===== config.mk =====
export PLATFORM = ihp-sg13g2
export DESIGN_NAME = and_32
export DESIGN_NICKNAME = d
export VERILOG_FILES = /design/src/rtl/and_32_pkg.sv /design/src/rtl/and_32_slice.sv /design/src/rtl/and_32.sv
export SDC_FILE = /design/constraint.sdc
export NUM_CORES = 1
export LEC_CHECK = 0
export BUFFER_PORTS_ARGS = -buffer_cell sg13g2_buf_2
export CAP_MARGIN = 20
export CORE_MARGIN = 17
export CORE_UTILIZATION = 38
export DETAILED_ROUTE_END_ITERATION = 12
export PLACE_DENSITY = 0.82
export SYNTH_ARGS = -nofsm -noshare
export SYNTH_HDL_FRONTEND = slang
export SYNTH_SLANG_ARGS = --single-unit

===== constraint.sdc =====
create_clock -name clk -period 1 [get_ports clk]
set_clock_uncertainty 0.15 [all_clocks]
set_input_delay 0.2 -clock clk [delete_from_list [all_inputs] [get_ports clk]]
set_output_delay 0.2 -clock clk [all_outputs]
set_load 0.02 [all_outputs]

===== src/rtl/and_32_pkg.sv =====
// Shared ALU32 types: the data word, its boundary constants
// and the status flag bundle used by the result/flag stages.
package alu32_pkg;

  typedef logic signed [31:0] word_t;

  localparam word_t WORD_ZERO = 32'sh0000_0000;
  localparam word_t WORD_ONES = 32'shFFFF_FFFF;

  typedef struct packed {
    logic zero;
    logic ones;
    logic sign;
  } alu_flags_t;

endpackage


===== src/rtl/and_32_slice.sv =====
// 8-bit bitwise AND lane; four of these form the 32-bit
// combinational result.
module and_slice #(
  parameter int W = 8
) (
  input  logic [W-1:0] a,
  input  logic [W-1:0] b,
  output logic [W-1:0] z
);

  assign z = a & b;

endmodule


===== src/rtl/and_32.sv =====
// 32-bit bitwise AND: combinational result for the ALU mux
// plus a one-cycle registered copy with zero/ones/sign flags.
module and_32
  import alu32_pkg::*;
#(
  parameter int WIDTH = 32
) (
  input  logic                    clk,
  input  logic                    rst_n,
  input  logic signed [WIDTH-1:0] x,
  input  logic signed [WIDTH-1:0] y,
  input  logic                    in_valid,
  output logic signed [WIDTH-1:0] z,
  output logic signed [WIDTH-1:0] z_q,
  output logic                    out_valid,
  output logic                    zero_q,
  output logic                    ones_q,
  output logic                    sign_q
);

  localparam int SLICES = WIDTH / 8;

  genvar g;
  for (g = 0; g < SLICES; g++) begin : g_slice
    and_slice #(.W(8)) u_slice (
      .a (x[g*8 +: 8]),
      .b (y[g*8 +: 8]),
      .z (z[g*8 +: 8])
    );
  end

  alu_flags_t flags_d;
  alu_flags_t flags_q;

  // Flags come from the same combinational word that z_q loads.
  always_comb begin
    flags_d      = '0;
    flags_d.zero = ~|z;
    flags_d.ones = &z;
    flags_d.sign = z[WIDTH-1];
  end

  always_ff @(posedge clk or negedge rst_n) begin
    if (!rst_n) begin
      z_q       <= '0;
      flags_q   <= '0;
      out_valid <= 1'b0;
    end else begin
      out_valid <= in_valid;
      if (in_valid) begin
        z_q     <= z;
        flags_q <= flags_d;
      end
    end
  end

  assign zero_q = flags_q.zero;
  assign ones_q = flags_q.ones;
  assign sign_q = flags_q.sign;

endmodule


==> results of run 1 <==
## state kept, by name, summed over array words and instances (netlist names)
register   cells
sign_q         1
z_q           31
zero_q         1
out_valid      1
ones_q         1
## repair_timing
item                                    CTS  global route
gates resized for setup                   0             4
endpoints found under the setup margin    0             3
setup buffers                             0             0
## synth_stat cells
cell type and instances:
inv_1 2, buf_8 1, nor4_1 4, buf_1 5
a21o_1 1, nor4_2 1, or4_1 1, nor2b_1 1
nand3_1 3, o21ai_1 2, a22oi_1 6, nor3_1 2
and4_1 2, dfrbpq_1 35, nand2_1 1, mux2_1 31
or3_1 1, nand4_1 11, nand2b_1 1, and2_1 31
## cell type report
class	count	share of cell area, %
flip-flops and latches	35	35.8
repair buffers	185	34.4
multi-input cells	99	26.2
clock buffers	9	2.73
clock inverters	5	0.569
inverters	2	0.228
## layer usage
layer | global-route usage, % | vias up
Metal1 | - | 934
Metal2 | 23.3 | 809
Metal3 | 12.6 | 18
Metal4 | 0 | 0
Metal5 | 0 | -
## worst min-delay path by stage
| stage | startpoint | endpoint | slack (ns) |
|---|---|---|---|
| final | rst_n | z_q[24] | 0.08 |
| after global routing | rst_n | z_q[24] | 0.06 |
| after CTS | rst_n | z_q[24] | 0.07 |
| after detailed placement | zero_q | zero_q | 0.13 |
| after global placement | z_q[21] | z_q[21] | 0.13 |
| after floorplan | in_valid | out_valid | 0.08 |
## cells by family after synthesis
family                 after synthesis  share of synthesized area, %
AO/OA/AOI/OAI                        9                          3.16
buffers and inverters                8                          2.33
flip-flops                          35                          56.5
multiplexers                        31                          18.5
AND/OR/NAND/NOR                     59                          19.5
## per-stage QoR
stage                     hold WS [ns]  setup TNS (ns)  util, %  setup slack (ns)
final                           0.0769               0     62.0            0.0256
after global routing            0.0641               0     62.0         0.0000115
after CTS                       0.0728               0     61.6            0.0218
after detailed placement         0.134           -1.57     59.5            -0.188
after global placement           0.131           -1.78     59.5            -0.129
after floorplan                 0.0822         -0.0215        -           -0.0215
## worst max-delay path: stages
cell and delay (ns):
buf_2 0.07, nand4_1 0.13, or4_1 0.26, nor4_2 0.14, a21o_1 0.13
## placed cells by master, fill, tap and decap left out
cell / Yosys / layout
buf_2: 0 / 137
buf_1: 5 / 44
dfrbpq_1: 35 / 35
mux2_1: 31 / 31
and2_1: 31 / 31
nand4_1: 11 / 11
buf_4: 0 / 10
inv_1: 2 / 7
a22oi_1: 6 / 6
nor4_1: 4 / 4
nand3_1: 3 / 3
buf_8: 1 / 3
and4_1: 2 / 2
o21ai_1: 2 / 2
nor3_1: 2 / 2
nand2b_1: 1 / 1
or3_1: 1 / 1
or4_1: 1 / 1
nor4_2: 1 / 1
nor2b_1: 1 / 1
a21o_1: 1 / 1
nand2_1: 1 / 1
## power by group through the flow
stage / combinational, W / sequential (W) / clock (W)
2_1_floorplan: 0.000196 / 0.00213 / 0
3_3_place_gp: 0.000578 / 0.00207 / 0
3_5_place_dp: 0.000589 / 0.00208 / 0
4_1_cts: 0.000592 / 0.00206 / 0.000696
5_1_grt: 0.000641 / 0.00206 / 0.000764
6_report: 0.000596 / 0.00205 / 0.000678
==> metrics, run 1 <==
status completed; die height 123 um; GRT Total Usage 8.64%; cts hold-fix bufs 0; Synth Register Bits 35; Metal3 WL post-DR 4.02 mm; path depth of the worst reg2reg path 2; first drt pass iteration count 4; Final nets 399; worst-margin pin slew 0.194 ns; RR Endpoint ones_q; Max IR drop VDD 7.76 mV; max cap viols 0; initial antenna violation count 0; Cell Count Post-Placement 323; startpoint types primary input; clk sink count 35; First DRT Iteration DRCs 121; WP data arrival 0.93 ns; RSZ-0062 raised after global routing false; switch share 20.1%; vias in the first global route 1960; Tmin final 0.974 ns; Core Area 7720 um2; final instance count without filler cells 335; WP data required 0.96 ns; Tcrit/Tclk final 97.4%; HPWL Detailed 8.19 mm; input/output buffers 134; Yosys cell types 20; Post-Syn Nets 209; Final Max Slew Viols 0; Metal4 wire len 87 um; final WL 9.54 mm; Yosys top cell by area dfrbpq_1; P_leak 218 nW; fin area 4780 um2; post-route DRC violation count 0; Synth top area share 56.5%; Clock Tree Buf Depth 2; Yosys warning total 1; Max Fclk 1.03 GHz; share of cells above drive strength 1 45.1%; CTS tree built; n_taps 0; P_sw 0.000669 W; max-fanout violation count 0; GRT overflow 0; # setup viols final 0; Max Fanout on Critical Path 3; # IOs 135; WS Path Type in2reg; crit path to ones_q; wire length of the first global-routing pass 14.2 mm; Hold Fails Final Rpt 0; uppermost layer routed Metal4; via count 1761; Final Wtd Congestion 0.589; largest net degree at the start of global routing 9; Clk network pwr share 20.4%; register clock-pin slew on the reported worst setup and hold paths 0.04 ns; post-synthesis cell count 142; Starting Density 39.3%; Flop pwr share 61.7%; Multi-input gate area 1250 um2; Crit. Startpoint y[19]; # fillers 411; Die Wd 123 um; Hold Crit Class in2async; Mapped Area 3040 um2; Reg2Reg Setup Slack 0.35 ns; root buffer cell buf_4; power density over the cells 696 nW/um2; placed cell area 4590 um2; internal power 0.00266 W; diodes inserted 0; Sequential cell area 1710 um2; total chip power 0.00333 W; Clock Latency Late Sink 0.22 ns; row count 23; die footprint 15200 um2; Critical Path End Type flip-flop; Syn-to-layout area delta 57.5%; vias per cell 5.26; final antenna-violating net count 0; Avg WL per Cell 28.5 um; Worst slew margin 92.3%; Num CTS Buffers 9; power share of the combinational group 17.9%; H-tree levels 3; sequential area share after synthesis 56.5%; wire length on Metal2 5.43 mm; R2R Path Start ones_q; Avg Inst Size Synth 21.4 um2; synth top area cells dfrbpq_1 56%, mux2_1 19%, and2_1 9.3%
(Power assumes the default switching activity.)
==> run 2, diff against run 1 <==
--- a/config.mk
+++ b/config.mk
@@ -8,9 +8,10 @@
 export BUFFER_PORTS_ARGS = -buffer_cell sg13g2_buf_2
 export CAP_MARGIN = 20
 export CORE_MARGIN = 17
-export CORE_UTILIZATION = 38
+export CORE_UTILIZATION = 40
 export DETAILED_ROUTE_END_ITERATION = 12
 export PLACE_DENSITY = 0.82
+export SKIP_CTS_REPAIR_TIMING = 1
 export SYNTH_ARGS = -nofsm -noshare
 export SYNTH_HDL_FRONTEND = slang
 export SYNTH_SLANG_ARGS = --single-unit
==> constraint.sdc (replaced) <==
create_clock -name clk -period 0.9 [get_ports clk]
set_clock_uncertainty 0.15 [all_clocks]
set_input_delay 0.18 -clock clk [delete_from_list [all_inputs] [get_ports clk]]
set_output_delay 0.18 -clock clk [all_outputs]
set_load 0.02 [all_outputs]
==> metrics, run 2 (same netlist as run 1, synthesis figures left out) <==
first drt pass iteration count 4 (unchanged); Metal3 WL post-DR 4.43 mm (+10%); Final Max Slew Viols 0 (unchanged); status complete, but fails checks; Max Fclk 1.08 GHz; GRT overflow 0 (unchanged); Hold Fails Final Rpt 0 (unchanged); largest register by flop count z_q; placed cell area 4760 um2 (+3.7%); root buffer cell buf_4; failing checks setup timing; # IOs 135 (unchanged); Post-Place Setup Slack -0.262 ns (-0.0746 ns); Clk network pwr share 19.5% (-0.9 points); First DRT Iteration DRCs 133 (+9.9%); initial antenna violation count 0 (unchanged); # setup viols final 2 (+2); final WL 9.96 mm (+4.4%); startpoint types primary input; WS Path Type in2reg; n_taps 0 (unchanged); # fillers 292 (-29%); Syn-to-layout area delta 73.7%; vias per cell 5.37 (+2.2%); Core Area 7190 um2 (-6.9%); via count 1810 (+2.8%); H-tree levels 3 (unchanged); HPWL Detailed 8.27 mm (+1.0%); Final Wtd Congestion 0.576 (-2.2%); Clock Tree Buf Depth 2 (unchanged); Multi-input gate area 1310 um2 (+4.5%); Critical Path End Type flip-flop; internal power 0.00307 W (+15%); WP data arrival 0.88 ns (-0.05 ns); P_leak 178 nW (-18%); commonest non-fill, non-tap cells in the layout 123 x buf_2, 34 x buf_1, 31 x mux2_1; RSZ-0062 raised after global routing true; register clock-pin slew on the reported worst setup and hold paths 0.04 ns (about the same); Tcrit/Tclk final 103%; Starting Density 42.3% (+2.9 points); Hold Crit Class in2reg; Max IR drop VDD 9.37 mV (+21%); fin area 5270 um2 (+10%); wire length of the first global-routing pass 13.5 mm (-5.2%); power share of the combinational group 20.5% (+2.6 points); largest net degree at the start of global routing 9 (unchanged); P_sw 0.000764 W (+14%); max cap viols 0 (unchanged); die height 121 um (-1.8%); switch share 19.9% (-0.16 points); final antenna-violating net count 0 (unchanged); worst-margin pin slew 0.188 ns (-0.00608 ns); vias in the first global route 1947 (-0.66%); setup ws final -0.0237 ns (-0.0493 ns); Sequential cell area 1720 um2 (+0.53%); Final nets 401 (+0.50%); row count 22 (-4.3%); post-route DRC violation count 0 (unchanged); Num CTS Buffers 9 (unchanged); GRT Total Usage 8.58% (-0.062 points); die footprint 14700 um2 (-3.6%); wire length on Metal2 5.27 mm (-3.0%); power density over the cells 726 nW/um2 (+4.4%); uppermost layer routed Metal4; input/output buffers 134 (unchanged); Max Fanout on Critical Path 2 (-1); Metal4 wire len 263 um (+200%); diodes inserted 0 (unchanged); Die Wd 121 um (-1.8%); Flop pwr share 60.0% (-1.7 points); max-fanout violation count 0 (unchanged); clk sink count 35 (unchanged); Avg WL per Cell 29.6 um (+3.8%); Worst slew margin 92.5% (+0.24 points); share of cells above drive strength 1 54.6% (+9.5 points); Tmin final 0.924 ns; Clock Latency Late Sink 0.22 ns (about the same); max FFs per register 31 (unchanged); CTS tree built; WP data required 0.86 ns (-0.10 ns); Fin Hold WS 0.0210 ns (-0.0560 ns); most common cell after layout, fill and taps aside buf_2
-- run 2: changes by cell type in the layout (fill, tap and decap cells not counted), sizes merged --
cell / before / now
buf: 194 / 196
-- run 2: critical path, stage by stage --
cell and delay [ns]:
buf_2 0.06, and2_1 0.10, nand4_1 0.16, buf_2 0.12, nor4_2 0.13, a21o_1 0.13
-- run 2: final timing paths --
kind / start / end / slack [ns] / depth (start not counted)
worst max-delay path: y[11] / ones_q / -0.02 / 6
worst min-delay path: x[21] / z_q[21] / 0.02 / 3
worst max register to register: ones_q / ones_q / 0.26 / 2
worst min register to register: z_q[21] / z_q[21] / 0.15 / 2
max in group asynchronous: rst_n / z_q[28] / 0.35 / 3
min in group asynchronous: rst_n / z_q[30] / 0.07 / 2
-- run 2: layout make-up --
class                           instances  area share, %
Clock buffer                            9           2.48
Sequential cell                        35           32.7
Timing Repair Buffer                  187           39.3
Multi-Input combinational cell         99           24.8
Inverter                                2          0.206
Clock inverter                          5          0.516
-- run 2: per-layer routing --
layer / vias up / track usage, %
Metal5: - / 0
Metal4: 0 / 0
Metal3: 39 / 14.1
Metal1: 936 / -
Metal2: 835 / 21.0
-- run 2: power groups by stage --
| stage | combinational [W] | clock [W] | sequential (W) |
|---|---|---|---|
| detailed placement | 0.000692 | 0 | 0.00231 |
| finish | 0.000786 | 0.000748 | 0.00230 |
| global route | 0.000836 | 0.000815 | 0.00230 |
| floorplan | 0.000227 | 0 | 0.00237 |
| global placement | 0.000680 | 0 | 0.00230 |
| CTS | 0.000695 | 0.000757 | 0.00228 |
-- run 2: stage by stage --
step / utilization, % / TNS, ns / total power [W] / instances
4_1_cts: 68.5 / -0.152 / 0.00374 / 339
2_1_floorplan: - / -0.117 / 0.00260 / 142
5_1_grt: 73.4 / -0.171 / 0.00396 / 337
3_5_place_dp: 66.3 / -2.58 / 0.00300 / 325
6_report: 73.4 / -0.0246 / 0.00383 / 337
3_3_place_gp: 66.3 / -2.49 / 0.00298 / 325
==> run 3, diff against run 2 <==
--- a/config.mk
+++ b/config.mk
@@ -5,12 +5,13 @@
 export SDC_FILE = /design/constraint.sdc
 export NUM_CORES = 1
 export LEC_CHECK = 0
+export ABC_AREA = 1
 export BUFFER_PORTS_ARGS = -buffer_cell sg13g2_buf_2
 export CAP_MARGIN = 20
 export CORE_MARGIN = 17
 export CORE_UTILIZATION = 40
 export DETAILED_ROUTE_END_ITERATION = 12
-export PLACE_DENSITY = 0.82
+export PLACE_DENSITY = 0.8
 export SKIP_CTS_REPAIR_TIMING = 1
 export SYNTH_ARGS = -nofsm -noshare
 export SYNTH_HDL_FRONTEND = slang
==> metrics, run 3 <==
status completed; # fillers 431 (+48%); Final Max Slew Viols 0 (unchanged); commonest non-fill, non-tap cells in the layout 134 x buf_2, 66 x buf_1, 48 x nor2_1; post-synthesis cell count 232 (+63%); power density over the cells 704 nW/um2 (-3.1%); register clock-pin slew on the reported worst setup and hold paths 0.04 ns (about the same); total chip power 0.00369 W (-3.8%); Tmin final 0.863 ns (-0.0611 ns); WS Path Type reg2out; max-fanout violation count 0 (unchanged); largest stage delay on the critical path 0.20 ns (+0.04 ns); Core Area 7890 um2 (+9.8%); Hold Crit Class in2async; vias in the first global route 2194 (+13%); Num CTS Buffers 9 (unchanged); row count 23 (+4.5%); Post-Syn Nets 299 (+43%); R2R Path Start z_q[21]; input/output buffers 134 (unchanged); CP Buf/Inv Count 1 (-1); commonest cells in the netlist 48 x nor2_1, 35 x dfrbpq_1, 32 x nand2_1; HPWL Detailed 8.11 mm (-1.9%); most common cell after layout, fill and taps aside buf_2; root buffer cell buf_4; crit path to sign_q; P_leak 198 nW (+11%); Hold Fails Final Rpt 0 (unchanged); Final nets 507 (+26%); vias per cell 4.66 (-13%); Mapped Area 3330 um2 (+9.7%); Clock Tree Buf Depth 2 (unchanged); clk sink count 35 (unchanged); n_taps 0 (unchanged); largest net degree at the start of global routing 9 (unchanged); final antenna-violating net count 0 (unchanged); synth top area cells dfrbpq_1 51%, nor2_1 10%, nand2_2 9.5%; Yosys warning total 1 (unchanged); sequential area share after synthesis 51.4% (-5.0 points); final WL 9.18 mm (-7.9%); # setup viols final 0 (-2); via count 2063 (+14%); first drt pass iteration count 4 (unchanged); diodes inserted 0 (unchanged); RSZ-0062 raised after global routing false; Avg WL per Cell 20.7 um (-30%); initial antenna violation count 0 (unchanged); WP data arrival 0.53 ns (-0.35 ns); Die Wd 125 um (+3.4%); GRT overflow 0 (unchanged); Syn-to-layout area delta 57.1%; top_reg_cell synth dfrbpq_1; max FFs per register 31 (unchanged); worst-margin pin slew 0.232 ns (+0.0436 ns); Reg2Reg Setup Slack 0.31 ns (+0.05 ns); Crit. Startpoint sign_q; die footprint 15700 um2 (+7.0%); Worst slew margin 90.8% (-1.7 points); largest register by flop count z_q; setup TNS 0 ns (+0.0246 ns); CP max stage cell dfrbpq_1; Max Fanout on Critical Path 3 (+1); Clock Latency Late Sink 0.22 ns (about the same); Final Wtd Congestion 0.564 (-2.1%); Fin Hold WS 0.0177 ns (-0.00327 ns); First DRT Iteration DRCs 64 (-52%); wire length of the first global-routing pass 13.9 mm (+3.2%); RR Endpoint z_q[21]; die height 125 um (+3.4%); Critical Path End Type output port; H-tree levels 3 (unchanged); Yosys cell types 18 (-10%); WP data required 0.57 ns (-0.29 ns); Synth top area share 51.4% (-5.0 points); most numerous cell in the Yosys netlist nor2_1; CTS tree built; Tcrit/Tclk final 95.9% (-6.8 points); GRT Total Usage 8.11% (-0.46 points); Yosys top cell by area dfrbpq_1; max cap viols 0 (unchanged); path depth of the worst reg2reg path 2 (unchanged); startpoint types flip-flop; share of cells above drive strength 1 43.6% (-11 points); Synth Register Bits 35 (unchanged); critical-path cell list buf_2; Worst path depth 1 (-5); Largest delay share family, worst path flip-flops; Starting Density 42.3% (about the same); Max IR drop VDD 8.56 mV (-8.7%); post-route DRC violation count 0 (unchanged); Avg Inst Size Synth 14.4 um2 (-33%); # IOs 135 (unchanged); Max Fclk 1.16 GHz (+7.1%)
[run 3: cell types whose count changed after synthesis, sizes merged, moves of 3 or more]
cell and change:
inv +32, a22oi -6, nand4 -10, a21oi +31
nor2 +51, nand2 +60, nor3 +3, and2 -31
nor4 -5, mux2 -31, buf +3
[run 3: worst min-delay path by stage]
stage,start,to,slack [ns],cells after the start
after global routing,rst_n,z_q[19],0.007,1
after global placement,z_q[28],z_q[28],0.13,2
final,rst_n,z_q[20],0.02,1
after floorplan,in_valid,out_valid,0.06,0
after detailed placement,z_q[13],z_q[13],0.14,2
after CTS,rst_n,z_q[20],0.02,1
[run 3: routing by layer]
| layer | vias up | wire length (um) | track usage (%) |
|---|---|---|---|
| Metal1 | 1156 | - | - |
| Metal2 | 877 | 5140 | 20.7 |
| Metal3 | 30 | 3900 | 12.7 |
| Metal4 | 0 | 129 | 0 |
| Metal5 | - | 0 | 0 |
[run 3: cells by family after synthesis]
group | share of synthesized area, %
AOI/OAI and AO/OA | 8.82
DFF | 51.4
buffers and inverters | 8.98
and+or+nand+nor | 30.8
[run 3: layout make-up]
class	count	area, um2	share of cell area [%]
repair buffers	206	1830	34.9
flip-flops and latches	35	1720	32.8
multi-input cells	154	1320	25.3
inverters	34	212	4.05
clock buffers	9	131	2.49
clock inverters	5	27.2	0.520
[run 3: power breakdown]
part,total [W],internal [W],switching [W]
clock network,0.000747,0.000382,0.000365
logic,0.000684,0.000304,0.000380
registers,0.00226,0.00222,0.0000394
total,0.00369,0.00290,0.000784
[run 3: per-stage QoR]
step,std cells,setup WS [ns],utilization [%],instance area (um2)
6_report,443,0.0373,66.4,5240
5_1_grt,443,0.0000346,66.4,5240
4_1_cts,443,0.0217,66.1,5220
3_5_place_dp,429,-0.160,64.1,5060
3_3_place_gp,426,-0.0958,63.9,5040
2_1_floorplan,232,0.0130,-,3330
